Note: the PDK is modified. The flow below ran on IHP SG13G2 with a modified .lib file, in which the cells' delays, pin capacitances and power were randomly rescaled. The results are therefore not those of the original IHP SG13G2. The other PDK files (.lef, .gds, wire RC) are unchanged.

[src/rtl/seg7_pkg.sv]
// Shared definitions for the multiplexed seven-segment scan controller:
// register map, scan state encoding and the active-low hex segment table.
package seg7_pkg;

  // Register map (2-bit word address)
  localparam logic [1:0] ADDR_VALUE    = 2'd0;
  localparam logic [1:0] ADDR_DIGIT_EN = 2'd1;
  localparam logic [1:0] ADDR_DP_MASK  = 2'd2;
  localparam logic [1:0] ADDR_CTRL     = 2'd3;

  // Scan sequencer states
  typedef enum logic [1:0] {
    IDLE  = 2'd0,
    BLANK = 2'd1,
    SHOW  = 2'd2
  } scan_state_t;

  // Active-low segment patterns, bit order {g,f,e,d,c,b,a}
  localparam logic [6:0] HEX_LUT [16] = '{
    7'h40, 7'h79, 7'h24, 7'h30,  // 0 1 2 3
    7'h19, 7'h12, 7'h02, 7'h78,  // 4 5 6 7
    7'h00, 7'h10, 7'h08, 7'h03,  // 8 9 A b
    7'h46, 7'h21, 7'h06, 7'h0E   // C d E F
  };

endpackage

[src/rtl/seg7_hex_decoder.sv]
// Combinational nibble + decimal point to active-low cathode pattern.
// Output bit 7 is the dp segment, bits 6:0 are g..a.
module seg7_hex_decoder
  import seg7_pkg::*;
(
  input  logic [3:0] nibble,
  input  logic       dp,
  output logic [7:0] cathodes
);

  // dp is lit (driven low) when requested; segments come from the table
  assign cathodes = {~dp, HEX_LUT[nibble]};

endmodule

[src/rtl/seg7_scan_ctrl.sv]
// Eight-digit multiplexed seven-segment controller with a small register
// file. Each digit slot starts with a short all-anodes-off gap to hide
// ghosting, then lights the digit. Display data is latched into shadow
// registers at the start of every frame so bus writes never tear a frame.
//
// Bus handshake: wr_en and rd_en are single-cycle strobes with no
// back-pressure; a write lands on the edge where wr_en is high, and a read
// returns the pre-edge register contents on rd_data one cycle after rd_en.
// rd_data holds its value while rd_en is low.
module seg7_scan_ctrl
  import seg7_pkg::*;
#(
  parameter int CLK_FREQ     = 100_000_000,
  // Cycles per digit slot; must exceed BLANK_CYCLES + 1
  parameter int DIGIT_CYCLES = CLK_FREQ / 1000,
  parameter int BLANK_CYCLES = 4
) (
  input  logic        clk_sys,
  input  logic        rst_n,
  input  logic        wr_en,
  input  logic        rd_en,
  input  logic [1:0]  addr,
  input  logic [31:0] wr_data,
  output logic [31:0] rd_data,
  output logic [7:0]  AN,
  output logic [7:0]  cathodes,
  output scan_state_t state_dbg
);

  localparam int CNT_W = $clog2(DIGIT_CYCLES);
  localparam logic [CNT_W-1:0] BLANK_LAST = CNT_W'(BLANK_CYCLES - 1);
  localparam logic [CNT_W-1:0] SHOW_LAST  = CNT_W'(DIGIT_CYCLES - BLANK_CYCLES - 1);

  // Bus-visible registers
  logic [31:0] value_r;
  logic [7:0]  digit_en_r;
  logic [7:0]  dp_mask_r;
  logic        enable_r;

  // Frame-stable copies used for decoding
  logic [31:0] sh_value;
  logic [7:0]  sh_digit_en;
  logic [7:0]  sh_dp_mask;

  // Sequencer
  scan_state_t      state;
  logic [2:0]       digit;
  logic [CNT_W-1:0] cnt;

  // Decoder feed for the digit about to enter BLANK
  logic        advance_digit;
  logic [2:0]  dec_digit;
  logic [31:0] dec_value;
  logic [7:0]  dec_dp_mask;
  logic [3:0]  dec_nibble;
  logic        dec_dp;
  logic [7:0]  dec_code;
  logic        enable_next;

  assign state_dbg = state;

  // ENABLE as it will be after this edge, so a CTRL write acts on the same
  // edge that stores it
  always_comb begin
    enable_next = enable_r;
    if (wr_en && (addr == ADDR_CTRL)) begin
      enable_next = wr_data[0];
    end
  end

  // Register file writes; unused upper bits are simply not stored
  always_ff @(posedge clk_sys) begin
    if (!rst_n) begin
      value_r    <= 32'h0;
      digit_en_r <= 8'hFF;
      dp_mask_r  <= 8'h00;
      enable_r   <= 1'b0;
    end else if (wr_en) begin
      case (addr)
        ADDR_VALUE:    value_r    <= wr_data;
        ADDR_DIGIT_EN: digit_en_r <= wr_data[7:0];
        ADDR_DP_MASK:  dp_mask_r  <= wr_data[7:0];
        default:       enable_r   <= wr_data[0];
      endcase
    end
  end

  // Registered read port; returns pre-write contents on a same-cycle write
  always_ff @(posedge clk_sys) begin
    if (!rst_n) begin
      rd_data <= 32'h0;
    end else if (rd_en) begin
      case (addr)
        ADDR_VALUE:    rd_data <= value_r;
        ADDR_DIGIT_EN: rd_data <= {24'h0, digit_en_r};
        ADDR_DP_MASK:  rd_data <= {24'h0, dp_mask_r};
        default:       rd_data <= {31'h0, enable_r};
      endcase
    end
  end

  // Select which digit and which data source the next BLANK preload uses.
  // Moving within a frame uses the shadows; starting a frame (from IDLE or
  // on the 7->0 wrap) uses the live registers that are being shadowed.
  always_comb begin
    advance_digit = (state == SHOW) && (digit != 3'd7);
    dec_digit     = 3'd0;
    dec_value     = value_r;
    dec_dp_mask   = dp_mask_r;
    if (advance_digit) begin
      dec_digit   = digit + 3'd1;
      dec_value   = sh_value;
      dec_dp_mask = sh_dp_mask;
    end
    dec_nibble = dec_value[{dec_digit, 2'b00} +: 4];
    dec_dp     = dec_dp_mask[dec_digit];
  end

  seg7_hex_decoder u_hex_decoder (
    .nibble   (dec_nibble),
    .dp       (dec_dp),
    .cathodes (dec_code)
  );

  // Scan sequencer with registered AN/cathodes; cathodes are loaded once at
  // slot start and held through BLANK and SHOW
  always_ff @(posedge clk_sys) begin
    if (!rst_n) begin
      state       <= IDLE;
      digit       <= 3'd0;
      cnt         <= '0;
      AN          <= 8'hFF;
      cathodes    <= 8'hFF;
      sh_value    <= 32'h0;
      sh_digit_en <= 8'hFF;
      sh_dp_mask  <= 8'h00;
    end else if (!enable_next) begin
      state    <= IDLE;
      digit    <= 3'd0;
      cnt      <= '0;
      AN       <= 8'hFF;
      cathodes <= 8'hFF;
    end else begin
      case (state)
        IDLE: begin
          state       <= BLANK;
          digit       <= 3'd0;
          cnt         <= '0;
          AN          <= 8'hFF;
          cathodes    <= dec_code;
          sh_value    <= value_r;
          sh_digit_en <= digit_en_r;
          sh_dp_mask  <= dp_mask_r;
        end
        BLANK: begin
          if (cnt == BLANK_LAST) begin
            state <= SHOW;
            cnt   <= '0;
            // A disabled digit still burns its slot with anodes off
            AN    <= sh_digit_en[digit] ? ~(8'h01 << digit) : 8'hFF;
          end else begin
            cnt <= cnt + CNT_W'(1);
          end
        end
        SHOW: begin
          if (cnt == SHOW_LAST) begin
            state    <= BLANK;
            cnt      <= '0;
            digit    <= digit + 3'd1;
            AN       <= 8'hFF;
            cathodes <= dec_code;
            if (digit == 3'd7) begin
              sh_value    <= value_r;
              sh_digit_en <= digit_en_r;
              sh_dp_mask  <= dp_mask_r;
            end
          end else begin
            cnt <= cnt + CNT_W'(1);
          end
        end
        default: begin
          state    <= IDLE;
          digit    <= 3'd0;
          cnt      <= '0;
          AN       <= 8'hFF;
          cathodes <= 8'hFF;
        end
      endcase
    end
  end

endmodule

[config.mk]
export PLATFORM = ihp-sg13g2
export DESIGN_NAME = seg7_scan_ctrl
export DESIGN_NICKNAME = d
export VERILOG_FILES = /design/src/rtl/seg7_pkg.sv /design/src/rtl/seg7_hex_decoder.sv /design/src/rtl/seg7_scan_ctrl.sv
export SDC_FILE = /design/constraint.sdc
export NUM_CORES = 1
export LEC_CHECK = 0
export ABC_CLOCK_PERIOD_IN_PS = 2200
export BUFFER_PORTS_ARGS = -buffer_cell sg13g2_buf_1
export CELL_PAD_IN_SITES_DETAIL_PLACEMENT = 1
export CELL_PAD_IN_SITES_GLOBAL_PLACEMENT = 1
export CORE_UTILIZATION = 44
export DETAILED_ROUTE_END_ITERATION = 12
export LIB_FILES = /design/modified/sg13g2_stdcell_typ_1p20V_25C.lib
export PLACE_DENSITY_LB_ADDON = 0.1
export SLEW_MARGIN = 20
export SYNTH_ARGS = -nofsm -noshare
export SYNTH_HDL_FRONTEND = slang
export SYNTH_SLANG_ARGS = --single-unit
[constraint.sdc]
create_clock -name clk_sys -period 2.2 [get_ports clk_sys]
set_input_delay 0 -clock clk_sys [delete_from_list [all_inputs] [get_ports clk_sys]]
set_output_delay 0 -clock clk_sys [all_outputs]
set_load 0.005 [all_outputs]
[ihp-sg13g2_excerpts/config.mk]
# Some lines of ihp-sg13g2/config.mk
# The design's config.mk overrides what is set with ?=.
export DONT_USE_CELLS += \
sg13g2_lgcp_1 \
sg13g2_sighold \
sg13g2_slgcp_1 \
sg13g2_dfrbp_2
export IO_PLACER_V ?= Metal2
export IO_PLACER_H ?= Metal3
export MIN_ROUTING_LAYER    ?= Metal2
export MAX_ROUTING_LAYER    ?= Metal5
[ihp-sg13g2_excerpts/tech.lef]
# Some lines of ihp-sg13g2/lef/sg13g2_tech.lef
LAYER Metal1
  TYPE ROUTING ;
  DIRECTION HORIZONTAL ;
  PITCH 0.42 ;
  WIDTH 0.16 ;
END Metal1
LAYER Metal2
  TYPE ROUTING ;
  DIRECTION VERTICAL ;
  PITCH 0.48 ;
  WIDTH 0.20 ;
END Metal2
LAYER Metal3
  TYPE ROUTING ;
  DIRECTION HORIZONTAL ;
  PITCH 0.42 ;
  WIDTH 0.20 ;
END Metal3
LAYER Metal4
  TYPE ROUTING ;
  DIRECTION VERTICAL ;
  PITCH 0.48 ;
  WIDTH 0.20 ;
END Metal4
LAYER Metal5
  TYPE ROUTING ;
  DIRECTION HORIZONTAL ;
  PITCH 0.42 ;
  WIDTH 0.20 ;
END Metal5
# Some lines of ihp-sg13g2/lef/sg13g2_stdcell.lef
SITE CoreSite
  CLASS CORE ;
  SIZE 0.48 BY 3.78 ;
END CoreSite
[ihp-sg13g2_excerpts/setRC.tcl]
# Some lines of ihp-sg13g2/setRC.tcl
# kohm/um and pF/um, for estimates until the routed wires are extracted.
set_layer_rc -layer Metal2 -resistance 2.53519E-03 -capacitance 1.69121E-04
set_layer_rc -layer Metal3 -resistance 1.54329E-03 -capacitance 1.82832E-04
set_layer_rc -layer Metal4 -resistance 6.31424E-04 -capacitance 1.66454E-04
set_layer_rc -layer Metal5 -resistance 6.84051E-04 -capacitance 8.57431E-05
set_wire_rc -signal -resistance 2.07259E-03 -capacitance 1.73072E-04
set_wire_rc -clock -resistance 2.48603E-03 -capacitance 1.44812E-04
[ihp-sg13g2_excerpts/modified/cells.lib]
/* modified .lib (not the original values) */
/* Excerpt of the modified library that the flow read. Cells: for some kinds of gate, the type with
   the most instances after synthesis (run 1). Some cells of the worst setup path after layout (run
   1) are included. Delay tables are given for some arcs of that path, cut to the rows and columns
   near its slews and loads. Where several tables fit an arc's edges, the slowest sets its delay;
   tables that set no delay on this path are left out. Further tables are examples, with their first
   few index points only. Other cells, attributes and tables are omitted. */
/* /design/modified/sg13g2_stdcell_typ_1p20V_25C.lib (modified) */
library (sg13g2_stdcell_typ_1p20V_25C) {
  delay_model : table_lookup;
  capacitive_load_unit (1,pf);
  leakage_power_unit : "1pW";
  time_unit : "1ns";
  voltage_unit : "1V";
  nom_voltage : 1.2;
  power_lut_template (POWER_7x7ds1) {
    variable_1 : input_transition_time;
    variable_2 : total_output_net_capacitance;
  }
  lu_table_template (TIMING_DELAY_7x7ds1) {
    variable_1 : input_net_transition;
    variable_2 : total_output_net_capacitance;
  }
  power_lut_template (passive_POWER_7x1ds1) {
    variable_1 : input_transition_time;
  }
  cell (sg13g2_a22oi_1) {
    area : 10.8486;
    cell_leakage_power : 256.9;
    pin (Y) {
      direction : "output";
      function : "!((A1*A2)+(B1*B2))";
      timing () {
        related_pin : "A1";
        timing_sense : negative_unate;
        timing_type : combinational;
        cell_rise (TIMING_DELAY_7x7ds1) {
          index_1 ("0.0186, 0.0966, 0.174");
          index_2 ("0.001, 0.0234");
          values ( \
            "0.0708386, 0.24307", \
            "0.107457, 0.286701", \
            "0.129232, 0.323018" \
          );
        }
      }
    }
    pin (A1) {
      direction : "input";
      capacitance : 0.00468645;
    }
    pin (A2) {
      direction : "input";
      capacitance : 0.00467449;
    }
    pin (B1) {
      direction : "input";
      capacitance : 0.00458718;
    }
    pin (B2) {
      direction : "input";
      capacitance : 0.00455324;
    }
  }
  cell (sg13g2_and2_1) {
    area : 9.072;
    cell_leakage_power : 288.981;
    pin (X) {
      direction : "output";
      function : "(A*B)";
      timing () {
        related_pin : "A";
        timing_sense : positive_unate;
        timing_type : combinational;
        cell_rise (TIMING_DELAY_7x7ds1) {
          index_1 ("0.0186, 0.0966");
          index_2 ("0.001, 0.0234, 0.039");
          values ( \
            "0.0609937, 0.124275, 0.164482", \
            "0.0906082, 0.154785, 0.194922" \
          );
        }
      }
      internal_power () {
        related_pin : "B";
        rise_power (POWER_7x7ds1) {
          index_1 ("0.0186, 0.0966");
          index_2 ("0.001, 0.0234");
          values ( \
            "0.00929715, 0.00977599", \
            "0.00900383, 0.00943248" \
          );
        }
      }
    }
    pin (A) {
      direction : "input";
      capacitance : 0.00381384;
    }
    pin (B) {
      direction : "input";
      capacitance : 0.00380418;
    }
  }
  cell (sg13g2_buf_1) {
    area : 7.2576;
    cell_leakage_power : 236.078;
    pin (X) {
      direction : "output";
      function : "A";
    }
    pin (A) {
      direction : "input";
      capacitance : 0.00264817;
    }
  }
  cell (sg13g2_buf_8) {
    area : 23.5872;
    pin (X) {
      direction : "output";
      function : "A";
      timing () {
        related_pin : "A";
        timing_sense : positive_unate;
        timing_type : combinational;
        cell_rise (TIMING_DELAY_7x7ds1) {
          index_1 ("0.0186, 0.0966, 0.174");
          index_2 ("0.001, 0.1872, 0.312");
          values ( \
            "0.0810121, 0.186631, 0.250238", \
            "0.135834, 0.243158, 0.306549", \
            "0.1715, 0.281671, 0.344926" \
          );
        }
      }
    }
    pin (A) {
      direction : "input";
      capacitance : 0.010022;
    }
  }
  cell (sg13g2_dfrbpq_1) {
    area : 48.9888;
    cell_leakage_power : 770.879;
    pin (Q) {
      direction : "output";
      function : "IQ";
    }
    pin (CLK) {
      direction : "input";
      capacitance : 0.00415452;
      internal_power () {
        rise_power (passive_POWER_7x1ds1) {
          index_1 ("0.0186, 0.0966, 0.174");
          values ( \
            "0.0206575, 0.0199351, 0.0199845" \
          );
        }
      }
    }
    pin (D) {
      direction : "input";
      capacitance : 0.00212943;
    }
    pin (RESET_B) {
      direction : "input";
      capacitance : 0.00762999;
    }
    ff (IQ,IQN) {
      clear : "RESET_B'";
      clocked_on : "CLK";
      next_state : "D";
    }
  }
  cell (sg13g2_dfrbpq_2) {
    area : 50.8032;
    pin (Q) {
      direction : "output";
      function : "IQ";
      timing () {
        related_pin : "CLK";
        timing_sense : non_unate;
        timing_type : rising_edge;
        cell_fall (TIMING_DELAY_7x7ds1) {
          index_1 ("0.0186, 0.0966, 0.174");
          index_2 ("0.001, 0.0468");
          values ( \
            "0.193483, 0.265836", \
            "0.237073, 0.309342", \
            "0.266438, 0.338701" \
          );
        }
      }
    }
    pin (CLK) {
      direction : "input";
      capacitance : 0.00416859;
    }
    pin (D) {
      direction : "input";
      capacitance : 0.00213492;
    }
    pin (RESET_B) {
      direction : "input";
      capacitance : 0.00769608;
    }
    ff (IQ,IQN) {
      clear : "RESET_B'";
      clocked_on : "CLK";
      next_state : "D";
    }
  }
  cell (sg13g2_inv_1) {
    area : 5.4432;
    cell_leakage_power : 102.065;
    pin (Y) {
      direction : "output";
      function : "!(A)";
    }
    pin (A) {
      direction : "input";
      capacitance : 0.00375636;
    }
  }
  cell (sg13g2_inv_4) {
    area : 10.8864;
    pin (Y) {
      direction : "output";
      function : "!(A)";
      timing () {
        related_pin : "A";
        timing_sense : negative_unate;
        timing_type : combinational;
        cell_rise (TIMING_DELAY_7x7ds1) {
          index_1 ("0.174, 0.3294, 0.6408");
          index_2 ("0.001, 0.0936, 0.156");
          values ( \
            "0.0630317, 0.266164, 0.350003", \
            "0.0762845, 0.35224, 0.457838", \
            "0.0908988, 0.476692, 0.619487" \
          );
        }
      }
    }
    pin (A) {
      direction : "input";
      capacitance : 0.0146996;
    }
  }
  cell (sg13g2_mux2_1) {
    area : 18.144;
    cell_leakage_power : 438.483;
    pin (X) {
      direction : "output";
      function : "(!S*A0)+(S*A1)";
      timing () {
        related_pin : "A0";
        timing_sense : positive_unate;
        timing_type : combinational;
        cell_rise (TIMING_DELAY_7x7ds1) {
          index_1 ("0.0186, 0.0966");
          index_2 ("0.001, 0.0234, 0.039");
          values ( \
            "0.133751, 0.25331, 0.32846", \
            "0.193875, 0.313996, 0.38931" \
          );
        }
      }
      internal_power () {
        related_pin : "S";
        rise_power (POWER_7x7ds1) {
          index_1 ("0.0186, 0.0966");
          index_2 ("0.001, 0.0234");
          values ( \
            "0.0111644, 0.0116326", \
            "0.0110521, 0.0114965" \
          );
        }
      }
    }
    pin (A0) {
      direction : "input";
      capacitance : 0.00330885;
    }
    pin (A1) {
      direction : "input";
      capacitance : 0.00343269;
    }
    pin (S) {
      direction : "input";
      capacitance : 0.00600987;
    }
  }
  cell (sg13g2_nand2_1) {
    area : 7.2576;
    cell_leakage_power : 123.493;
    pin (Y) {
      direction : "output";
      function : "!(A*B)";
    }
    pin (A) {
      direction : "input";
      capacitance : 0.00427118;
    }
    pin (B) {
      direction : "input";
      capacitance : 0.00440762;
    }
  }
  cell (sg13g2_nand2_2) {
    area : 10.8864;
    pin (Y) {
      direction : "output";
      function : "!(A*B)";
      timing () {
        related_pin : "A";
        timing_sense : negative_unate;
        timing_type : combinational;
        cell_rise (TIMING_DELAY_7x7ds1) {
          index_1 ("0.0186, 0.0966, 0.174");
          index_2 ("0.001, 0.0468");
          values ( \
            "0.033325, 0.14131", \
            "0.0635242, 0.210844", \
            "0.0781158, 0.26563" \
          );
        }
      }
    }
    pin (A) {
      direction : "input";
      capacitance : 0.0082756;
    }
    pin (B) {
      direction : "input";
      capacitance : 0.00845543;
    }
  }
  cell (sg13g2_nor2_1) {
    area : 7.2576;
    cell_leakage_power : 121.068;
    pin (Y) {
      direction : "output";
      function : "!(A+B)";
      timing () {
        related_pin : "B";
        timing_sense : negative_unate;
        timing_type : combinational;
        cell_fall (TIMING_DELAY_7x7ds1) {
          index_1 ("0.0186, 0.0966");
          index_2 ("0.001, 0.0234, 0.039");
          values ( \
            "0.0254489, 0.0855391, 0.125525", \
            "0.0501079, 0.138946, 0.182342" \
          );
        }
      }
    }
    pin (A) {
      direction : "input";
      capacitance : 0.00453061;
    }
    pin (B) {
      direction : "input";
      capacitance : 0.0043494;
    }
  }
  cell (sg13g2_o21ai_1) {
    area : 9.072;
    cell_leakage_power : 165.898;
    pin (Y) {
      direction : "output";
      function : "!((A1+A2)*B1)";
      timing () {
        related_pin : "B1";
        timing_sense : negative_unate;
        timing_type : combinational;
        when : "(!A1 * A2)";
        cell_fall (TIMING_DELAY_7x7ds1) {
          index_1 ("0.0966, 0.174");
          index_2 ("0.0234, 0.039");
          values ( \
            "0.229218, 0.319889", \
            "0.276135, 0.372956" \
          );
        }
      }
    }
    pin (A1) {
      direction : "input";
      capacitance : 0.00495618;
    }
    pin (A2) {
      direction : "input";
      capacitance : 0.00491068;
    }
    pin (B1) {
      direction : "input";
      capacitance : 0.00471816;
    }
  }
  cell (sg13g2_or2_1) {
    area : 9.072;
    cell_leakage_power : 143.619;
    pin (X) {
      direction : "output";
      function : "(A+B)";
    }
    pin (A) {
      direction : "input";
      capacitance : 0.00340687;
    }
    pin (B) {
      direction : "input";
      capacitance : 0.00317003;
    }
  }
  cell (sg13g2_or4_1) {
    area : 14.5152;
    pin (X) {
      direction : "output";
      function : "(A+B+C+D)";
      timing () {
        related_pin : "C";
        timing_sense : positive_unate;
        timing_type : combinational;
        cell_fall (TIMING_DELAY_7x7ds1) {
          index_1 ("0.174, 0.3294");
          index_2 ("0.001, 0.0234, 0.039");
          values ( \
            "0.236686, 0.334513, 0.380773", \
            "0.274423, 0.375559, 0.422558" \
          );
        }
      }
    }
    pin (A) {
      direction : "input";
      capacitance : 0.00357123;
    }
    pin (B) {
      direction : "input";
      capacitance : 0.00344607;
    }
    pin (C) {
      direction : "input";
      capacitance : 0.00340086;
    }
    pin (D) {
      direction : "input";
      capacitance : 0.00328756;
    }
  }
  cell (sg13g2_tiehi) {
    area : 7.2576;
    cell_leakage_power : 97.551;
    pin (L_HI) {
      direction : "output";
      function : "1";
    }
  }
  cell (sg13g2_xnor2_1) {
    area : 14.5152;
    cell_leakage_power : 416.801;
    pin (Y) {
      direction : "output";
      function : "!(A^B)";
      timing () {
        related_pin : "A";
        timing_sense : non_unate;
        timing_type : combinational;
        cell_rise (TIMING_DELAY_7x7ds1) {
          index_1 ("0.0186, 0.0966");
          index_2 ("0.001, 0.0234");
          values ( \
            "0.0652753, 0.223698", \
            "0.0983254, 0.2623" \
          );
        }
      }
    }
    pin (A) {
      direction : "input";
      capacitance : 0.0081516;
    }
    pin (B) {
      direction : "input";
      capacitance : 0.00737805;
    }
  }
}
# results with the modified .lib
Yosys cells after proc, flatten, opt, wreduce, memory -nomap -nowiden
Memories as Yosys holds them, arrays and structs flattened. Cells that the tools add are included.

Add/subtract/negate cells: 2. Shift operators: 2. Order comparisons: 3. Bitwise logic cells: 5. Divide/modulo/power cells: 0. Muxes and demuxes: 34. Equal/unequal tests: 12. Reduce and logical (&&, ||, !) cells: 14. Multipliers: 0.

Operator list (count): two-way mux 32 bit (3); case mux 32 bit (3 select lines) (1); two-way mux 8 bit (9); case mux 32 bit (2 select lines) (1); case mux 8 bit (2 select lines) (3); two-way mux 17 bit (2); case mux 17 bit (2 select lines) (1); variable part select 32 x 6 -> 4 bit (1); case mux 8 bit (3 select lines) (1); adder 17 x 1 -> 17 bit (second input constant) (1); == test 17 bit (second input constant) (1); == test 17 x 2 -> 1 bit (second input constant) (1); two-way mux 7 bit (2); AND reduction 2 bit (7); less-than comparator 3 x 4 -> 1 bit (second input constant) (2); NOT 8 bit (1); left shift 1 x 3 -> 8 bit (first input constant) (1); binary-select mux 1 bit (select 3 bit) (2); == test 2 bit (second input constant) (3); two-way mux 3 bit (2); case mux 2 bit (3 select lines) (1); case mux 3 bit (2 select lines) (1); greater-or-equal comparator 5 bit (second input constant) (1); NOT 4 -> 5 bit (1); 14 further kinds (23).

Memory bits (read-only): 112. Bits of input ports: 38. Memories kept: 1. Flip-flop bits (word level): 167. RAM bits: 0. Logic and storage cells: 86. Bits in latches: 0. Output and inout port bits: 50.

Memory list: (no name shown) (words 16, width 7, read ports 1, clocked after Yosys merged registers in 0, wr ports 0, RTL line seg7_hex_decoder.sv:12) `assign cathodes = {~dp, HEX_LUT[nibble]};`.

Depth between registers and ports, before layout
Gate-level depths: netlist (run 1).

Word-level depth: 10. Depth in mapped cells: 12. Mapped depth without buffers: 8.

Modules after synthesis
A second synthesis (run 1) with hierarchy kept.

Cell total of the unflattened synthesis: 841. Area, all modules: 15273.6 µm².

By module, submodules not included: seg7_scan_ctrl (area an instance 14871.0 µm², instances 1, sequential area each 8034.2 µm², cells each 804); seg7_hex_decoder (area an instance 402.6 µm², instances 1, sequential area each 0.0 µm², cells each 37).

Least setup slack after synthesis (run 1)
Ideal clock, no wire load.

Kind: register -> register. From: register cnt[2]. To: register sh_value[8]. Library setup time: 0.138 ns. Arrival time: 2.202 ns. Required time: 2.062 ns. Slack: -0.140 ns. Clock period less this slack: 2.340 ns. Stages on the path, launching flop included: 12. Cells stage by stage: dfrbpq_1 nor4_1 nand4_1 or4_1 buf_4 o21ai_1 and2_1 buf_2 buf_8 buf_8 mux2_1 and2_1.

Longest elaborated chain between the ends: 3.

Ends and longest elaborated chain: start: declaration (RTL line seg7_scan_ctrl.sv:48) `logic [CNT_W-1:0] cnt;`; start signal: assignment (RTL line seg7_scan_ctrl.sv:162) `cnt <= cnt + CNT_W'(1);`; start signal: assignment (RTL line seg7_scan_ctrl.sv:178) `cnt <= cnt + CNT_W'(1);`; == test 17 bit (RTL line seg7_scan_ctrl.sv:166) `if (cnt == SHOW_LAST) begin`; != test 2 x 1 -> 1 bit (no source line); AND reduction 4 bit (no source line); end signal: assignment (RTL line seg7_scan_ctrl.sv:151) `sh_value <= value_r;`; end signal: assignment (RTL line seg7_scan_ctrl.sv:173) `sh_value <= value_r;`; end: declaration (RTL line seg7_scan_ctrl.sv:41) `logic [31:0] sh_value;`.

No other way between the ends. A chain may end at the register's enable or synchronous reset.

Worst setup path after layout (run 1)
From: register cnt[12]. To: register AN[6].

Longest elaborated chain between the ends: 3. Elaborated cells between the ends (all ways): 5.

Ends and longest elaborated chain: == test 17 x 2 -> 1 bit or == test 17 bit (tied branches) (RTL line seg7_scan_ctrl.sv:156, seg7_scan_ctrl.sv:166); != test 2 bit (no source line) or != test 2 x 1 -> 1 bit (tied branches); AND reduction 2 bit (no source line) *; end signal: assignment (RTL line seg7_scan_ctrl.sv:160) `AN <= sh_digit_en[digit] ? ~(8'h01 << digit) : 8'hFF;`; end: declaration (RTL line seg7_scan_ctrl.sv:25) `output logic [7:0] AN,`.

Mark *: on every way between the ends. The rest lies on a longest branch, timed or not.

The excerpt's cells in the synthesized netlist (run 1)
Cells by type: dfrbpq_1 (count 166, total area 8132.1 µm²); and2_1 (count 93, total area 843.7 µm²); mux2_1 (count 89, total area 1614.8 µm²); nor2_1 (count 65, total area 471.7 µm²); nand2_1 (count 41, total area 297.6 µm²); a22oi_1 (count 39, total area 423.1 µm²); o21ai_1 (count 37, total area 335.7 µm²); buf_1 (count 29, total area 210.5 µm²); xnor2_1 (count 10, total area 145.2 µm²); inv_1 (count 10, total area 54.4 µm²); buf_8 (count 8, total area 188.7 µm²); nand2_2 (count 3, total area 32.7 µm²); or2_1 (count 2, total area 18.1 µm²); or4_1 (count 1, total area 14.5 µm²); inv_4 (count 1, total area 10.9 µm²); tiehi (count 1, total area 7.3 µm²); other types (19) (count 206, total area 2193.6 µm²); total (count 801, total area 14994.5 µm²).

Slew, load and delay along the final worst setup path (run 1)
With extracted wires. A load is pins plus wire; the timer also models wire resistance, so a delay can differ from the table's value at that load.

Kind: register -> register. Clock arrival at the launching flip-flop: 0.6083 ns.

Arc by arc: dfrbpq_2 (timing arc CLK to Q, edge in and out rise to fall, input wire delay 0.0000 ns, slew at the input 0.0410 ns, fanout 2, output load 0.0154 pF, arc delay 0.2287 ns); nor4_2 (timing arc A to Y, edge in and out fall to rise, input wire delay 0.0003 ns, slew at the input 0.0425 ns, fanout 1, output load 0.0107 pF, arc delay 0.2057 ns); nand4_1 (timing arc A to Y, edge in and out rise to fall, input wire delay 0.0002 ns, slew at the input 0.1729 ns, fanout 2, output load 0.0114 pF, arc delay 0.3178 ns); or4_1 (timing arc C to X, edge in and out fall to fall, input wire delay 0.0002 ns, slew at the input 0.2797 ns, fanout 2, output load 0.0128 pF, arc delay 0.3151 ns); buf_2 (timing arc A to X, edge in and out fall to fall, input wire delay 0.0001 ns, slew at the input 0.0845 ns, fanout 1, output load 0.0121 pF, arc delay 0.1549 ns); buf_8 (timing arc A to X, edge in and out fall to fall, input wire delay 0.0002 ns, slew at the input 0.0472 ns, fanout 3, output load 0.0242 pF, arc delay 0.1230 ns); nand2_2 (timing arc A to Y, edge in and out fall to rise, input wire delay 0.0003 ns, slew at the input 0.0364 ns, fanout 2, output load 0.0111 pF, arc delay 0.0659 ns); o21ai_1 (timing arc B1 to Y, edge in and out rise to fall, input wire delay 0.0001 ns, slew at the input 0.1067 ns, fanout 2, output load 0.0268 pF, arc delay 0.2548 ns); inv_4 (timing arc A to Y, edge in and out fall to rise, input wire delay 0.0007 ns, slew at the input 0.2456 ns, fanout 3, output load 0.0330 pF, arc delay 0.1509 ns); buf_8 (timing arc A to X, edge in and out rise to rise, input wire delay 0.0003 ns, slew at the input 0.1258 ns, fanout 8, output load 0.0519 pF, arc delay 0.1787 ns); nor2_1 (timing arc B to Y, edge in and out rise to fall, input wire delay 0.0004 ns, slew at the input 0.0605 ns, fanout 1, output load 0.0061 pF, arc delay 0.0558 ns); o21ai_1 (timing arc A1 to Y, edge in and out fall to rise, input wire delay 0.0000 ns, slew at the input 0.0439 ns, fanout 1, output load 0.0050 pF, arc delay 0.1453 ns).

Arrival time: 2.8076 ns. Required time: 2.6468 ns. Slack: -0.1608 ns.

# results with the modified .lib
==> results.yml, run 1 <==
clock_network:
  clock-sinks: 166
  cts_tree: "built"
  clk_pin_slew_ps: 40
  h-tree-depth: 5
  clkLatencyLatePin_ps: 620
  numCtsBuffers: 49
  clockBufferDepth: 3
  cts_root_buf: "buf_8"
power:
  leakagePower_uw: 1.461
  p_per_area_mw_per_mm2: 568.0
  ir_drop_mv: 8.188
setup_path:
  r2r_start: "cnt[12]$_SDFF_PN0_"
  required_ps: 2650
  cp_data_arrival_time_ps: 2810
  cp_max_fo: 8
  startpoint: "cnt[12]$_SDFF_PN0_"
  end_kind: "flip-flop"
  startpoint_type: "flip-flop"
  path_class: "flip-flop to flip-flop"
detailed_routing:
  wl_microns: 32160
  via_per_inst: 5.348
  drtPass1Iterations: 4
  antenna_left: 0
  routedWlPerCell_microns: 25.88
  drc_errors: 0
  wl_metal2_microns: 17890
  route.metal3.wl_microns: 13940
  vias: 6648
  drt-initial-drc-count: 314
  wl_metal4_microns: 328
timing:
  finalHoldViolCount: 0
  slew_violations: 0
  finalClockSkew_ps: 14.01
  worst-slew-pin-transition_ps: 507.1
  final.period_utilization_pct: 107.3
  fmax_mhz: 423.6
  rsz0062_at_grt: "true"
  relSlewSlack_pct: 79.77
  finalSetupViolations: 46
  min_period_ps: 2361
  fin_hold_ws_ps: 2.803
  drv_fanout: 1
  fin_ws_ps: -160.8
status:
  outcome: "finished with violations"
  violations: "fanout limit, setup timing"
final_layout:
  layout-drive-gt1-share_pct: 13.35
  final_area_sq_mm: 0.02042
  final_cell_mix: "buf_1 (194), tiehi (166), dfrbpq_1 (158)"
  final_cells: 1243
  fill_cells: 2104
  final_nets: 1277
  n_antenna_cell: 0
  areaGrowthSynthToFinish_pct: 36.16
  final_common_cell: "buf_1"
floorplanning:
  rows: 48
  die_area_sq_mm: 0.04823
  die_w_microns: 219.6
  io_pins: 88
  die-height_microns: 219.6
  num_tap_cells: 0
  core_sq_mm: 0.03344
  initial_utilization_pct: 44.84
global_route:
  gr-usage-all-layers_pct: 9.058
  grt_max_degree: 17
  grt_pass1_wl_microns: 50590
  grt_overflow: 0
  antenna_found_initial: 0
  grt_pass1_vias: 7450
job:
  maxCapViolCount: 0
yosys:
  ys.flop_type: "dfrbpq_1"
  yosysUniqueCellTypes: 35
  synth-seq-cells: 166
  syn_area_sq_mm: 0.01500
  ys_seq_area_share_pct: 54.23
  yosysWarnings: 1
  netlist_instances: 801
  syn_avg_cell_area_sq_um: 18.72
placement:
  io_buffers: 87
  dpl.cell_count: 1136
  place.gp.congestion: 0.5024
  dp_hpwl_microns: 23900
  placed_area_sq_mm: 0.01757
worst_hold_path:
  hp-start: "rst_n"
  min_path_type: "primary input to flip-flop"
==> cell usage after synthesis (10+ instances only) <==
| library cell | count | area share [%] |
|---|---|---|
| a21oi_1 | 31 | 1.9 |
| a22oi_1 | 39 | 2.8 |
| and2_1 | 93 | 5.6 |
| buf_1 | 29 | 1.4 |
| buf_2 | 17 | 1.0 |
| buf_4 | 10 | 0.97 |
| dfrbpq_1 | 166 | 54 |
| inv_1 | 10 | 0.36 |
| mux2_1 | 89 | 11 |
| nand2_1 | 41 | 2.0 |
| nand2b_1 | 17 | 1.0 |
| nand3_1 | 27 | 1.6 |
| nand4_1 | 14 | 1.0 |
| nor2_1 | 65 | 3.1 |
| nor2b_1 | 40 | 2.4 |
| nor4_1 | 11 | 0.80 |
| o21ai_1 | 37 | 2.2 |
| xnor2_1 | 10 | 0.97 |
==> worst max-delay path, stage by stage (launching register included) <==
cell      delay (ps)
dfrbpq_2         230
nor4_2           210
nand4_1          320
or4_1            320
buf_2            150
buf_8            120
nand2_2           70
o21ai_1          250
inv_4            150
buf_8            180
nor2_1            60
o21ai_1          150
==> kinds of logic (layout without fill, tap and decap cells) <==
| logic type | after synthesis | count (layout) | synth area share [%] |
|---|---|---|---|
| AND/OR/NAND/NOR | 332 | 332 | 19.49 |
| flip-flops | 166 | 166 | 54.23 |
| AO/OA/AOI/OAI | 115 | 115 | 7.662 |
| multiplexers | 91 | 91 | 11.28 |
| buffers and inverters | 77 | 354 | 5.445 |
| XOR/XNOR | 19 | 19 | 1.839 |
| other | 1 | 166 | 0.04840 |
==> layout make-up <==
| type | count | area [sq um] | area share, % |
|---|---|---|---|
| clock buffer | 55 | 1591 | 7.793 |
| inverter | 12 | 72.58 | 0.3554 |
| multi-input combinational | 557 | 6211 | 30.42 |
| sequential | 166 | 8147 | 39.90 |
| tie | 166 | 1205 | 5.900 |
| timing repair buffer | 287 | 3193 | 15.64 |
==> registers in the layout, indices dropped and copies added (netlist names) <==
signal       count
cnt             17
sh_value        32
value_r         32
digit            3
AN               8
dp_mask_r        8
state_dbg        2
sh_digit_en      8
digit_en_r       8
enable_r         1
sh_dp_mask       7
rd_data         32
cathodes         8
==> path summary, 6_finish.rpt <==
| path | to | slack (ps) | cells after the start |
|---|---|---|---|
| max reg2reg | AN[6]$_SDFFE_PN1P_ | -160 | 11 |
| min | state_dbg[0]$_SDFFE_PN0P_ | 3 | 3 |
| min reg2reg | cathodes[7]$_SDFFE_PN1P_ | 380 | 2 |
| max | AN[6]$_SDFFE_PN1P_ | -160 | 11 |
==> power breakdown <==
| group | switching [uW] | total [uW] | internal [uW] |
|---|---|---|---|
| combinational | 222 | 464 | 242 |
| clock | 1230 | 3490 | 2260 |
| sequential | 37.6 | 7650 | 7610 |
==> through the flow <==
step | setup slack (ps) | TNS (ps) | power, uW | utilization, %
finish | -160.8 | -3458 | 11600 | 61.06
global route | -317.8 | -12270 | 11830 | 61.06
CTS | -85.61 | -1594 | 11620 | 60.03
detailed placement | -322.3 | -5605 | 8137 | 52.53
global placement | -241.3 | -2835 | 8132 | 52.53
floorplan | -15.25 | -15.25 | 8033 | -
==> per-layer routing <==
layer | global-route usage [%] | vias up | part of all wire, %
Metal1 | - | 3602 | -
Metal2 | 22.81 | 2996 | 56
Metal3 | 14.29 | 50 | 43
Metal4 | 0 | 0 | 1.0
Metal5 | 0 | - | 0
==> repair_timing <==
action,CTS,global route
setup endpoints to repair,59,71
resized for setup,45,38
endpoints found under the hold margin,53,0
hold buffers,33,0
cloned,0,0
pin swaps,20,37
setup buffers,13,9
(Power assumes the default switching activity.)
==> run 2, diff against run 1 <==
==> constraint.sdc (replaced) <==
create_clock -name clk_sys -period 2.2 [get_ports clk_sys]
set_input_delay 0.11 -clock clk_sys [delete_from_list [all_inputs] [get_ports clk_sys]]
set_output_delay 0.11 -clock clk_sys [all_outputs]
set_load 0.005 [all_outputs]
# results with the modified .lib
==> run 2 against run 1 <==
Against the previous run: the run still ends with fanout limit, setup timing unresolved; register-to-register slack better by 20 ps; critical path depth fell by 2; non-clock buffer count rose by 10; worst hold slack gained 280 ps; design area up 0.48%; fmax rose by 0.79%; worst setup slack improved by 18 ps; first-iteration DRC count is 26% lower; power up 0.25%; die area unchanged; combinational power rose by 2%; largest cell class unchanged; largest power group unchanged; highest routed layer unchanged.
==> results.yml, run 2 (same netlist as run 1, synthesis figures left out) <==
status:
  outcome: "finished with violations"
  violations: "fanout limit, setup timing"
floorplanning:
  die_w_microns: 219.6
  rows: 48
  io_pins: 88
  core_sq_mm: 0.03344
  initial_utilization_pct: 44.84
  die_area_sq_mm: 0.04823
  num_tap_cells: 0
  die-height_microns: 219.6
final_layout:
  fill_cells: 2111
  n_antenna_cell: 0
  final_area_sq_mm: 0.02052
  layout-drive-gt1-share_pct: 12.75
  areaGrowthSynthToFinish_pct: 36.82
  final_common_cell: "buf_1"
  final_nets: 1287
  top_regs: "rd_data x32, sh_value x32, value_r x32"
  final_cell_mix: "buf_1 (206), tiehi (166), dfrbpq_1 (159)"
timing:
  final.period_utilization_pct: 106.5
  min_period_ps: 2342
  drv_fanout: 1
  slew_violations: 0
  rsz0062_at_grt: "true"
  finalSetupViolations: 51
  finalClockSkew_ps: 16.46
  relSlewSlack_pct: 81.91
  finalHoldViolCount: 0
  fin_hold_ws_ps: 284.0
  fin_ws_ps: -142.4
  worst-slew-pin-transition_ps: 453.7
  fmax_mhz: 426.9
placement:
  placed_area_sq_mm: 0.01762
  place.gp.congestion: 0.5033
  place_ws_ps: -250.8
  dp_hpwl_microns: 23840
  io_buffers: 87
power:
  leakagePower_uw: 1.452
  total_power_uw: 11630
  p_per_area_mw_per_mm2: 566.8
  ir_drop_mv: 10.85
detailed_routing:
  wl_metal4_microns: 555
  vias: 6613
  drc_errors: 0
  via_per_inst: 5.269
  drtPass1Iterations: 5
  wl_microns: 31730
  route.metal3.wl_microns: 13600
  antenna_left: 0
  wl_metal2_microns: 17580
  routedWlPerCell_microns: 25.28
  drt-initial-drc-count: 232
clock_network:
  clock-sinks: 166
  cts_tree: "built"
  clkLatencyLatePin_ps: 620
  cts_root_buf: "buf_8"
  clk_pin_slew_ps: 50
  clockBufferDepth: 3
  h-tree-depth: 5
  numCtsBuffers: 49
global_route:
  antenna_found_initial: 0
  grt_max_degree: 17
  grt_overflow: 0
  grt_pass1_wl_microns: 49220
  gr-usage-all-layers_pct: 8.761
  grt_pass1_vias: 7210
setup_path:
  cp_data_arrival_time_ps: 2820
  rr_worst_depth: 9
  end_kind: "flip-flop"
  path_class: "flip-flop to flip-flop"
  cp_max_fo: 8
  required_ps: 2680
  startpoint_type: "flip-flop"
job:
  maxCapViolCount: 0
worst_hold_path:
  hold_depth: 5
  min_path_type: "primary input to flip-flop"
[run 2: cell types whose count changed in the layout (fill, tap and decap cells not counted), moves of 2 or more]
| cell | previous run | this run |
|---|---|---|
| a21oi_1 | 27 | 29 |
| nand2_1 | 35 | 37 |
| a21oi_2 | 4 | 2 |
| buf_1 | 194 | 206 |
| buf_4 | 11 | 16 |
| buf_2 | 22 | 16 |
| nand2_2 | 9 | 7 |
[run 2: through the flow]
stage               util (%)  setup TNS [ps]  std cells
finish                 61.35           -3336       1255
global route           61.35          -12770       1255
CTS                    59.86           -2394       1231
detailed placement     52.67           -3283       1135
global placement       52.67           -2245       1135
floorplan                  -          -15.25        966
[run 2: final timing paths]
kind | endpoint | from | slack (ps)
worst max-delay path | sh_value[0]$_SDFFE_PN0P_ | cnt[2]$_SDFF_PN0_ | -140
worst min-delay path | digit_en_r[5]$_SDFFE_PN1P_ | wr_en | 280
worst max register to register | sh_value[0]$_SDFFE_PN0P_ | cnt[2]$_SDFF_PN0_ | -140
worst min register to register | cathodes[7]$_SDFFE_PN1P_ | cathodes[7]$_SDFFE_PN1P_ | 380
[run 2: cell type report]
cell class / count / area [sq um] / share of cell area, %
flip-flops and latches: 166 / 8145 / 39.70
multi-input cells: 557 / 6189 / 30.16
repair buffers: 297 / 3300 / 16.09
clock buffers: 57 / 1606 / 7.826
tie cells: 166 / 1205 / 5.872
inverters: 12 / 72.58 / 0.3537
[run 2: timing repair]
action                     in CTS  in global routing
hold buffers                   34                  0
gates resized for setup        27                 42
setup buffers                   5                 25
hold endpoints to repair       50                  0
setup endpoints to repair      54                 73
pin swaps                      21                 32
[run 2: worst max-delay path, cell delays in order (launching register included)]
cell	delay, ps
dfrbpq_1	250
nor4_2	190
nand4_1	300
or4_1	340
o21ai_1	160
and2_2	230
buf_16	190
buf_1	130
mux2_1	310
and2_1	100
[run 2: metal layers]
layer / track usage, % / share of wire [%]
Metal2: 22.18 / 55
Metal3: 13.70 / 43
Metal4: 0.02732 / 1.7
Metal5: 0 / 0
[run 2: report_power, final]
group | total [uW] | internal (uW) | switching (uW)
logic | 471 | 248 | 223
clock network | 3510 | 2270 | 1240
registers | 7640 | 7610 | 37.5
total | 11600 | 10100 | 1500
==> run 3, diff against run 2 <==
TNS_END_PERCENT = 10   (was unset)
# results with the modified .lib
==> run 3 against run 2 <==
Against the previous run: the run still ends with fanout limit, setup timing unresolved; die area did not move; critical path depth rose by 1; global-route usage grew 0.35 points; utilization decreased by 1.2 points; first-iteration DRC count unchanged; sequential share of layout area is 0.77 points higher; fmax is 1.6% higher; sequential power barely moved; via count hardly changed; largest cell class unchanged; largest power group unchanged.
==> results.yml, run 3 (same netlist as run 1, synthesis figures left out) <==
timing:
  finalHoldViolCount: 0
  min_period_ps: 2305
  rsz0062_at_grt: "true"
  slew_violations: 0
  finalClockSkew_ps: 11.90
  fin_ws_ps: -104.6
  relSlewSlack_pct: 80.13
  worst-slew-pin-transition_ps: 498.1
  final.period_utilization_pct: 104.8
  drv_fanout: 1
  fin_setup_tns_ps: -819.0
  finalSetupViolations: 30
  fin_hold_ws_ps: 279.7
  fmax_mhz: 433.9
detailed_routing:
  routedWlPerCell_microns: 25.83
  drt-initial-drc-count: 232
  drc_errors: 0
  via_per_inst: 5.324
  wl_microns: 32100
  antenna_left: 0
  drtPass1Iterations: 4
  vias: 6618
setup_path:
  critPathBufInv: 3
  path_class: "flip-flop to flip-flop"
  cp_top_family: "buffers and inverters"
  rr_worst_depth: 10
  path_cells: "nand3_1, buf_4, buf_2, nor2_1, o21ai_1, a22oi_1, buf_1, mux2_1, a221oi_1, nor2_1"
  cpMostUsedCell: "nor2_1"
  cpPeakStageDelay_ps: 300
  cp.depth: 10
  slowest_stage: "mux2_1"
  cp_data_arrival_time_ps: 2790
  cp_max_fo: 8
  required_ps: 2680
  end_kind: "flip-flop"
  startpoint_type: "flip-flop"
global_route:
  grt_pass1_vias: 7423
  antenna_found_initial: 0
  grt_overflow: 0
  gr-usage-all-layers_pct: 9.108
  grt_pass1_wl_microns: 50850
  grt_max_degree: 17
final_layout:
  final_common_cell: "buf_1"
  layout-drive-gt1-share_pct: 12.39
  multi_input_area_sq_mm: 0.006203
  final_cell_mix: "buf_1 (199), tiehi (166), dfrbpq_1 (158)"
  n_antenna_cell: 0
  top_regs: "rd_data x32, sh_value x32, value_r x32"
  fill_cells: 2132
  areaGrowthSynthToFinish_pct: 34.24
  final_nets: 1275
  seq_area_sq_mm: 0.008147
floorplanning:
  die-height_microns: 219.6
  initial_utilization_pct: 44.84
  core_sq_mm: 0.03344
  io_pins: 88
  die_w_microns: 219.6
  num_tap_cells: 0
  die_area_sq_mm: 0.04823
  rows: 48
clock_network:
  numCtsBuffers: 49
  cts_tree: "built"
  h-tree-depth: 5
  clk_pin_slew_ps: 50
  cts_root_buf: "buf_8"
  clock-sinks: 166
  clkLatencyLatePin_ps: 630
  clockBufferDepth: 3
job:
  maxCapViolCount: 0
power:
  p_per_area_mw_per_mm2: 576.3
  total_power_uw: 11600
  ir_drop_mv: 8.908
  leakagePower_uw: 1.469
placement:
  dp_hpwl_microns: 24200
  place.gp.congestion: 0.5053
  io_buffers: 87
worst_hold_path:
  hold_depth: 5
  min_path_type: "primary input to flip-flop"
status:
  violations: "fanout limit, setup timing"
  outcome: "finished with violations"
## run 3: changes by cell type in the layout (fill, tap and decap cells not counted), sizes merged
cell | previous run | this run
buf | 320 | 308
## run 3: power breakdown
group	total (uW)	switching [uW]	internal (uW)
clock	3510	1240	2270
combinational	447	218	229
sequential	7650	37.6	7610
total	11600	1490	10100
## run 3: worst paths after layout
path,startpoint,to,slack [ps]
setup reg to reg,digit[0]$_SDFFE_PN0P_,cathodes[0]$_SDFFE_PN1P_,-100
hold / removal,wr_en,digit_en_r[0]$_SDFFE_PN1P_,280
setup / recovery,digit[0]$_SDFFE_PN0P_,cathodes[0]$_SDFFE_PN1P_,-100
hold reg to reg,cathodes[6]$_SDFFE_PN1P_,cathodes[6]$_SDFFE_PN1P_,400
## run 3: routing by layer
metal	wire length, microns	GRT usage, %	share of wire (%)	up-vias
Metal3	14000	14.32	44	77
Metal1	-	-	-	3608
Metal2	17660	23.00	55	2933
Metal5	0	0	0	-
Metal4	442	0	1.4	0
## run 3: cell type report
cell class                      count  area share [%]
Inverter                           12          0.3695
Timing Repair Buffer              285           14.38
Sequential cell                   166           40.47
Clock buffer                       57           7.977
Tie cell                          166           5.985
Multi-Input combinational cell    557           30.82
## run 3: what timing repair did
item / 4_1_cts / 5_1_grt
resized for setup: 47 / 15
pin swaps: 27 / 17
hold endpoints to repair: 52 / 0
setup buffers: 17 / 4
gates cloned: 0 / 0
hold buffers: 34 / 0
endpoints found under the setup margin: 65 / 75
## run 3: through the flow
stage	worst slack [ps]	instance area [sq um]	utilization, %	instances
detailed placement	-191.7	17500	52.32	1131
finish	-104.6	20130	60.19	1243
global route	-231.5	20130	60.19	1243
floorplan	-15.25	16330	-	966
CTS	-67.33	20040	59.92	1239
global placement	-165.1	17490	52.29	1130
## run 3: worst register-to-register path: cells and delay by family, from the launching register on
| kind | cells | stage delay (ps) |
|---|---|---|
| flops | 1 | 280 |
| buf+inv | 3 | 580 |
| compound gates | 3 | 580 |
| simple gates | 3 | 410 |
| mux | 1 | 300 |
